===== src/rtl/ctx_regfile_mover_pkg.sv =====
// ctx_regfile_mover_pkg: shared state encoding and address helper for the context mover
package ctx_regfile_mover_pkg;

    localparam int REG_IDX_W  = 5;
    localparam int WORD_BYTES = 4;

    typedef enum logic [2:0] {
        IDLE,
        SAVE_RD,
        SAVE_WR,
        RST_RD,
        RST_WR,
        FINISH
    } state_e;

    function automatic logic [31:0] word_addr(input logic [31:0] base, input logic [REG_IDX_W-1:0] idx);
        return base + 32'(idx) * 32'(WORD_BYTES);
    endfunction

endpackage


===== src/rtl/ctx_regfile_mover.sv =====
// ctx_regfile_mover: walks registers FIRST_REG..NUM_REGS-1 between the register file and data memory
module ctx_regfile_mover
    import ctx_regfile_mover_pkg::*;
#(
    parameter int NUM_REGS   = 32,
    parameter int FIRST_REG  = 1,
    parameter int DATA_WIDTH = 32
) (
    input  logic                  CLK,
    input  logic                  RESET,
    input  logic                  SAVE,
    input  logic                  RESTORE,
    input  logic [31:0]           BASE_ADDR,
    output logic                  BUSY,
    output logic                  DONE,
    output logic [REG_IDX_W-1:0]  RF_ADDR,
    input  logic [DATA_WIDTH-1:0] RF_RDATA,
    output logic [DATA_WIDTH-1:0] RF_WDATA,
    output logic                  RF_WRITE,
    output logic [31:0]           MEM_ADDRESS,
    output logic                  MEM_WRITE,
    output logic                  MEM_READ,
    output logic [DATA_WIDTH-1:0] MEM_WRITEDATA,
    input  logic [DATA_WIDTH-1:0] MEM_READDATA,
    input  logic                  MEM_BUSYWAIT
);

    localparam logic [REG_IDX_W-1:0] FIRST = REG_IDX_W'(FIRST_REG);
    localparam logic [REG_IDX_W-1:0] LAST  = REG_IDX_W'(NUM_REGS - 1);

    state_e                  state_q, state_d;
    logic [REG_IDX_W-1:0]    idx_q, idx_d;
    logic [31:0]             base_q, base_d;
    logic [DATA_WIDTH-1:0]   data_q, data_d;
    logic                    busy_q, busy_d;
    logic                    done_q, done_d;
    logic [REG_IDX_W-1:0]    rf_addr_q, rf_addr_d;
    logic [DATA_WIDTH-1:0]   rf_wdata_q, rf_wdata_d;
    logic                    rf_write_q, rf_write_d;
    logic [31:0]             mem_addr_q, mem_addr_d;
    logic                    mem_write_q, mem_write_d;
    logic                    mem_read_q, mem_read_d;
    logic [DATA_WIDTH-1:0]   mem_wdata_q, mem_wdata_d;

    always_comb begin
        state_d = state_q;
        idx_d   = idx_q;
        base_d  = base_q;
        data_d  = data_q;
        case (state_q)
            IDLE: begin
                if (SAVE || RESTORE) begin
                    state_d = SAVE ? SAVE_RD : RST_RD;
                    base_d  = BASE_ADDR & ~32'h3;
                    idx_d   = FIRST;
                end
            end
            SAVE_RD: begin
                data_d  = RF_RDATA;
                state_d = SAVE_WR;
            end
            SAVE_WR: begin
                if (!MEM_BUSYWAIT) begin
                    state_d = (idx_q == LAST) ? FINISH : SAVE_RD;
                    idx_d   = (idx_q == LAST) ? idx_q : idx_q + 1'b1;
                end
            end
            RST_RD: begin
                if (!MEM_BUSYWAIT) begin
                    data_d  = MEM_READDATA;
                    state_d = RST_WR;
                end
            end
            RST_WR: begin
                state_d = (idx_q == LAST) ? FINISH : RST_RD;
                idx_d   = (idx_q == LAST) ? idx_q : idx_q + 1'b1;
            end
            default: state_d = IDLE;
        endcase
        // Outputs are decoded from the next state so they are registered yet aligned with it
        busy_d      = state_d != IDLE;
        done_d      = state_d == FINISH;
        mem_write_d = state_d == SAVE_WR;
        mem_read_d  = state_d == RST_RD;
        rf_write_d  = state_d == RST_WR;
        rf_addr_d   = (state_d == SAVE_RD || state_d == RST_WR) ? idx_d : '0;
        rf_wdata_d  = rf_write_d ? data_d : '0;
        mem_addr_d  = (mem_write_d || mem_read_d) ? word_addr(base_d, idx_d) : '0;
        mem_wdata_d = mem_write_d ? data_d : '0;
    end

    always_ff @(posedge CLK) begin
        if (RESET) begin
            state_q     <= IDLE;
            idx_q       <= FIRST;
            base_q      <= '0;
            data_q      <= '0;
            busy_q      <= 1'b0;
            done_q      <= 1'b0;
            rf_addr_q   <= '0;
            rf_wdata_q  <= '0;
            rf_write_q  <= 1'b0;
            mem_addr_q  <= '0;
            mem_write_q <= 1'b0;
            mem_read_q  <= 1'b0;
            mem_wdata_q <= '0;
        end else begin
            state_q     <= state_d;
            idx_q       <= idx_d;
            base_q      <= base_d;
            data_q      <= data_d;
            busy_q      <= busy_d;
            done_q      <= done_d;
            rf_addr_q   <= rf_addr_d;
            rf_wdata_q  <= rf_wdata_d;
            rf_write_q  <= rf_write_d;
            mem_addr_q  <= mem_addr_d;
            mem_write_q <= mem_write_d;
            mem_read_q  <= mem_read_d;
            mem_wdata_q <= mem_wdata_d;
        end
    end

    assign BUSY          = busy_q;
    assign DONE          = done_q;
    assign RF_ADDR       = rf_addr_q;
    assign RF_WDATA      = rf_wdata_q;
    assign RF_WRITE      = rf_write_q;
    assign MEM_ADDRESS   = mem_addr_q;
    assign MEM_WRITE     = mem_write_q;
    assign MEM_READ      = mem_read_q;
    assign MEM_WRITEDATA = mem_wdata_q;

endmodule


===== config.mk =====
export PLATFORM = ihp-sg13g2
export DESIGN_NAME = ctx_regfile_mover
export DESIGN_NICKNAME = d
export VERILOG_FILES = /design/src/rtl/ctx_regfile_mover_pkg.sv /design/src/rtl/ctx_regfile_mover.sv
export SDC_FILE = /design/constraint.sdc
export NUM_CORES = 1
export LEC_CHECK = 0
export ABC_CLOCK_PERIOD_IN_PS = 4000
export BUFFER_PORTS_ARGS = -buffer_cell sg13g2_buf_2
export CORE_AREA = 22 22 253 256
export DETAILED_ROUTE_END_ITERATION = 8
export DIE_AREA = 0 0 275 278
export PLACE_DENSITY_LB_ADDON = 0.12
export SLEW_MARGIN = 25
export SYNTH_ARGS = -nofsm -noshare
export SYNTH_HDL_FRONTEND = slang
export SYNTH_SLANG_ARGS = --single-unit

===== constraint.sdc =====
create_clock -name CLK -period 4 [get_ports CLK]
set_clock_uncertainty 0.1 [all_clocks]
set_input_delay 0.4 -clock CLK [delete_from_list [all_inputs] [get_ports CLK]]
set_output_delay 0.4 -clock CLK [all_outputs]
set_load 0.05 [all_outputs]

==> results of run 1 <==
## sequential cells by signal, summed over array words and instances, names as in the netlist, 3 cells and up
signal / count
MEM_ADDRESS: 32
MEM_WRITEDATA: 32
RF_ADDR: 5
RF_WDATA: 32
base_q: 32
data_q: 32
idx_q: 5
state_q: 3
## final cells by class
class,count,area (µm²)
repair buffers,283,2430
clock buffers,49,1500
flip-flops and latches,178,8720
multi-input cells,658,6240
fillers,3428,32800
clock inverters,14,76.2
tie cells,178,1290
inverters,37,203
## cell usage in the layout, fill, tap and decap left out
cell type          n
sg13g2_and3_1      7
sg13g2_tiehi     178
sg13g2_nand2_1    49
sg13g2_nor4_1      5
sg13g2_nand2_2     2
sg13g2_a21oi_1    37
sg13g2_nand3b_1    1
sg13g2_nor2_1    160
sg13g2_and3_2      2
sg13g2_nor4_2      1
sg13g2_or4_1       1
sg13g2_xor2_1      2
sg13g2_nor3_1     95
sg13g2_nor2_2      1
sg13g2_inv_1      50
sg13g2_a21oi_2     3
sg13g2_nor2b_2     2
sg13g2_buf_2     205
sg13g2_nand2b_1   15
sg13g2_o21ai_1    47
sg13g2_nor2b_1    68
sg13g2_nand4_1    12
sg13g2_xnor2_1     6
sg13g2_nor3_2      3
sg13g2_a221oi_1   16
sg13g2_buf_16     16
sg13g2_buf_1      78
sg13g2_or2_1       7
sg13g2_a22oi_1    14
sg13g2_and4_1      4
sg13g2_and2_1     24
sg13g2_mux2_1     27
sg13g2_a21o_1     18
sg13g2_inv_2       1
sg13g2_or3_1       6
sg13g2_buf_8      33
sg13g2_nand3_1    23
sg13g2_dfrbpq_1  178
## cells by family (layout without fill, tap and decap cells)
group / after synthesis / in the layout / synth area share
muxes: 27 / 27 / 0.0310
DFF: 178 / 178 / 0.551
xor gates and xnor gates: 8 / 8 / 0.00734
buffers and inverters: 113 / 383 / 0.0541
and+or+nand+nor: 488 / 488 / 0.266
other: 1 / 178 / 0.000459
AOI/OAI and AO/OA: 135 / 135 / 0.0897
## critical path, cell delays in order, from the launching register on
cell	delay, ps
sg13g2_dfrbpq_1	240
sg13g2_or3_1	300
sg13g2_nor2_1	450
sg13g2_buf_2	250
sg13g2_buf_1	220
sg13g2_buf_1	260
sg13g2_a21oi_1	170
sg13g2_or3_1	250
sg13g2_nor4_2	210
sg13g2_a21oi_1	100
sg13g2_nand2b_1	90
## path summary, 6_finish.rpt
check	start	depth (start not counted)	slack, ps	endpoint
worst min-delay path	BASE_ADDR[3]	3	120	base_q[3]
worst max register to register	state_q[1]	10	1220	MEM_ADDRESS[31]
worst min register to register	base_q[0]	1	170	base_q[0]
worst max-delay path	state_q[1]	10	1220	MEM_ADDRESS[31]
## power groups by stage
stage                     Clock [mW]  Combinational, mW  Sequential (mW)
final                           1.81              0.622             2.61
after global routing            1.93              0.692             2.61
after CTS                       1.85              0.629             2.61
after detailed placement           0              0.625             2.63
after global placement             0              0.624             2.63
after floorplan                    0              0.360             2.70
## routing by layer
layer	GRT usage	wire, µm	vias to the layer above
Metal3	0.114	18400	94
Metal5	0	6	-
Metal4	0.00102	623	2
Metal2	0.159	20200	3345
Metal1	-	-	4024
## metrics by stage
stage / hold slack (ps) / cell area [µm²] / total power, mW
after floorplan: 152 / 17100 / 3.06
after global placement: 162 / 18900 / 3.25
after detailed placement: 163 / 18900 / 3.25
after CTS: 91.9 / 20500 / 5.08
after global routing: 96.0 / 20500 / 5.23
final: 119 / 20500 / 5.04
==> flow_summary.ini, run 1 <==
[clock_network]
post_cts.resized_instances = 0
ctsHoldBuffers = 0
insertion_delay_to_the_later_sink_of_the_worst_skew_pair_ps = 380
cts_num_sinks = 178
tritoncts_clock_tree = built
clk_path_buf_depth = 3
htreeDepth = 5
clock-root-buffer = sg13g2_buf_8
number_of_buffers_inserted_to_repair_setup_after_cts = 0
cts-buffers-inserted = 49
path_clk_slew_ps = 30

[floorplanning]
top_level_ports = 207
core_area_um2 = 53200
well_tap_cells = 0
chipHeight_um = 278
design.die.area_um2 = 76500
placementRows = 61
start_util = 0.297
chipWidth_um = 275

[sta]
slew-limit-headroom = 0.794
finalHoldViolCount = 0
grt_setup_unrepaired = no
drv_fanout = 1
slew_at_the_pin_with_the_worst_max_slew_slack_ps = 516
setup-violations-final = 0
timing.final.max_slew_violations = 0
finalCritPeriodShare = 0.695
final.min_clock_period_ps = 2780
fmax_mhz = 360
timing.final.ws_setup_ps = 1220
fin_tns_setup_ps = 0

[finish]
drive_gt1_frac = 0.193
area_growth_from_synthesis_to_layout_pct = 29.3
nNetsFinal = 1486
antenna-diode-count = 0
layoutNonFillerInstCount = 1397
core_occupancy_in_the_finished_layout = 0.384

[yosys]
synth_seq_cells = 178
syn-cell-area_um2 = 15800
netlist-cell-type-count = 38
synth_common_cells = 178 x sg13g2_dfrbpq_1, 160 x sg13g2_nor2_1, 95 x sg13g2_nor3_1
synth_flop_cell = sg13g2_dfrbpq_1
synth.top_cell.area_share = 0.551
synth.most_common_cell = sg13g2_dfrbpq_1
synthesis.instances = 950
sequential_cell_area_fraction_in_the_yosys_report = 0.551
syn_area_per_cell_um2 = 16.7
yosys_warnings = 1
synth_largest_area_cell = sg13g2_dfrbpq_1
synth.area.top_cells = sg13g2_dfrbpq_1 55%, sg13g2_nor2_1 7.3%, sg13g2_nor3_1 5.4%

[placed_design]
port_buffers = 204
dpl.hpwl_um = 30900
dp.cells = 1334
place_ws_ps = 1240
routabilityCongestion = 0.558

[detailed_routing]
detail_route.first_pass.iterations = 4
routed_wirelength_um = 39200
drt_iter0_drc = 357
route.detailed.drc = 0
vias_per_cell = 5.34
routed-via-count = 7465
drtAntennaViolNets = 0
post_drt_wl_per_cell_um = 28.1

[critical_path]
start_kind = flop
worstSetupEndpointType = flop
worst-path-max-fanout = 8
arrival_ps = 2940
worst_ep_required_time_ps = 4160
setup.worst_path.class = flop to flop

[power]
swShare = 0.209
p_per_area_nw_per_um2 = 246
internal_power_mw = 3.99
comb_power_share = 0.123
p_switching_mw = 1.05
leakagePower_nw = 2140
vdd_ir_drop_max_v = 0.00424
share_seq_of_total_power = 0.517
clkPwrFrac = 0.360

[global_routing]
first_global_vias = 7790
grt_pass1_wl_um = 57500
groute.usage.overall = 0.0672
antenna_violations_before_repair = 0
gr-total-overflow = 0
grt_max_degree = 17

[status]
violations_in_the_final_reports = max-fanout violations
status = finished with violations

[worst_hold_path]
min_path_type = input port to flop

[job]
cap_violations = 0
Note: power is estimated with default switching activity, not from simulation.
==> run 2: changes to the inputs <==
Settings changed: ABC_CLOCK_PERIOD_IN_PS 4000 to 2900.
Clock period 4 ns to 2.9 ns, I/O delays scaled along.
==> run 2 against run 1 <==
The run still ends with max-fanout violations unresolved. First-iteration DRC count is 9.5% lower. Via count is 0.38% lower. Global-route usage is 0.059 points lower. Hold slack worse by 91 ps. Wire length is 0.53% lower. Largest cell class unchanged.
==> flow_summary.ini, run 2 (same netlist as run 1, synthesis figures left out) <==
[detailed_routing]
drtAntennaViolNets = 0
route.detailed.drc = 0
detail_route.first_pass.iterations = 4
vias_per_cell = 5.30
routed_wirelength_um = 39000
post_drt_wl_per_cell_um = 27.8
routed-via-count = 7437
drt_iter0_drc = 323

[global_routing]
antenna_violations_before_repair = 0
first_global_vias = 7780
gr-total-overflow = 0
groute.usage.overall = 0.0667
grt_pass1_wl_um = 56900
grt_max_degree = 17

[sta]
timing.final.max_slew_violations = 0
finalHoldViolCount = 0
setup-violations-final = 0
fin_tns_setup_ps = 0
grt_setup_unrepaired = no
slew_at_the_pin_with_the_worst_max_slew_slack_ps = 363
fmax_mhz = 396
slew-limit-headroom = 0.855
drv_fanout = 1
finalCritPeriodShare = 0.871
final.min_clock_period_ps = 2530
worst_hold_slack_ps = 28.6

[critical_path]
r2r_slack_ps = 370
critical-path-slowest-cell = sg13g2_nor3_2
worst-path-max-fanout = 8
worst_ep_required_time_ps = 3030
worstReg2RegEnd = MEM_ADDRESS[27]
arrival_ps = 2660
ff2ff_path_depth = 12
worstSetupEndpointType = flop
critPathMostFrequentCell = sg13g2_buf_1
setup.worst_path.class = flop to flop
start_kind = flop
timing.critical_path.cells = buf_1 > nor2b_2 > a22oi_1 > buf_1 > o21ai_1 > or2_1 > a221oi_1 > nor3_2 > buf_2 > buf_1 > nand3b_1 > a221oi_1
regToRegStartpoint = state_q[1]
slowest_cell_delay_on_critical_path_ps = 280

[floorplanning]
placementRows = 61
chipHeight_um = 278
core_area_um2 = 53200
chipWidth_um = 275
well_tap_cells = 0
top_level_ports = 207
design.die.area_um2 = 76500
start_util = 0.297

[clock_network]
clock-root-buffer = sg13g2_buf_8
htreeDepth = 5
clk_path_buf_depth = 3
insertion_delay_to_the_later_sink_of_the_worst_skew_pair_ps = 380
cts-buffers-inserted = 49
tritoncts_clock_tree = built
cts_num_sinks = 178
path_clk_slew_ps = 30

[finish]
drive_gt1_frac = 0.193
layout.cells.most_common_list = 207 x sg13g2_buf_2, 178 x sg13g2_dfrbpq_1, 178 x sg13g2_tiehi
layoutNonFillerInstCount = 1402
antenna-diode-count = 0
nNetsFinal = 1491
mostFrequentLayoutCell = sg13g2_buf_2
area_growth_from_synthesis_to_layout_pct = 29.6

[status]
status = finished with violations
violations_in_the_final_reports = max-fanout violations

[placed_design]
port_buffers = 204
dp.cells = 1338
routabilityCongestion = 0.557
dpl.hpwl_um = 31000

[power]
vdd_ir_drop_max_v = 0.00405
post-layout-total-power_mw = 6.94
p_per_area_nw_per_um2 = 339
leakagePower_nw = 2130

[worst_hold_path]
whs_endpoint = base_q[17]
min_path_type = input port to flop
holdPathStages = 3
hp-start = BASE_ADDR[17]

[job]
cap_violations = 0
## run 2: cell count changes in the layout (fill, tap and decap cells not counted)
cell / change
sg13g2_buf_2: +2
sg13g2_dlygate4sd3_1: +1
sg13g2_buf_1: +2
## run 2: per-stage QoR
step | setup slack (ps) | util | cell area, µm²
6_report | 374 | 0.385 | 20500
5_1_grt | 112 | 0.385 | 20500
4_1_cts | 398 | 0.385 | 20500
3_5_place_dp | 433 | 0.355 | 18900
3_3_place_gp | 467 | 0.355 | 18900
2_1_floorplan | 975 | - | 17100
## run 2: how the worst max path moves through the flow
stage	depth (start not counted)	end	slack [ps]	start
2_1_floorplan	13	MEM_ADDRESS[20]	970	MEM_BUSYWAIT
3_3_place_gp	12	MEM_ADDRESS[27]	470	state_q[1]
3_5_place_dp	12	MEM_ADDRESS[27]	430	state_q[1]
4_1_cts	12	MEM_ADDRESS[27]	400	state_q[1]
5_1_grt	12	MEM_ADDRESS[27]	110	state_q[1]
6_report	12	MEM_ADDRESS[27]	370	state_q[1]
## run 2: report_power, final
| part | total, mW | switching, mW | internal, mW |
|---|---|---|---|
| clock network | 2.48 | 0.830 | 1.65 |
| logic | 0.863 | 0.561 | 0.301 |
| registers | 3.60 | 0.0475 | 3.55 |
## run 2: layout make-up
class	instances	area, µm²
clock inverter	14	76.2
timing repair buffer	288	2470
clock buffer	49	1500
sequential	178	8720
multi-input combinational	658	6240
inverter	37	203
fill	3438	32700
tie	178	1290
## run 2: worst max-delay path: cells and delay by family (launching register included)
family | cells | cell delay, ps
flops | 1 | 260
simple gates | 4 | 700
buf+inv | 4 | 690
compound gates | 4 | 620
## run 2: timing repair
action                                 4_1_cts  5_1_grt
endpoints found under the hold margin        1        0
gates resized for setup                      0        0
hold buffers                                 1        0
setup buffers                                0        0
## run 2: layer usage
metal	track usage	wire length (µm)
Metal4	0	553
Metal5	0	0
Metal2	0.157	20200
Metal3	0.114	18300
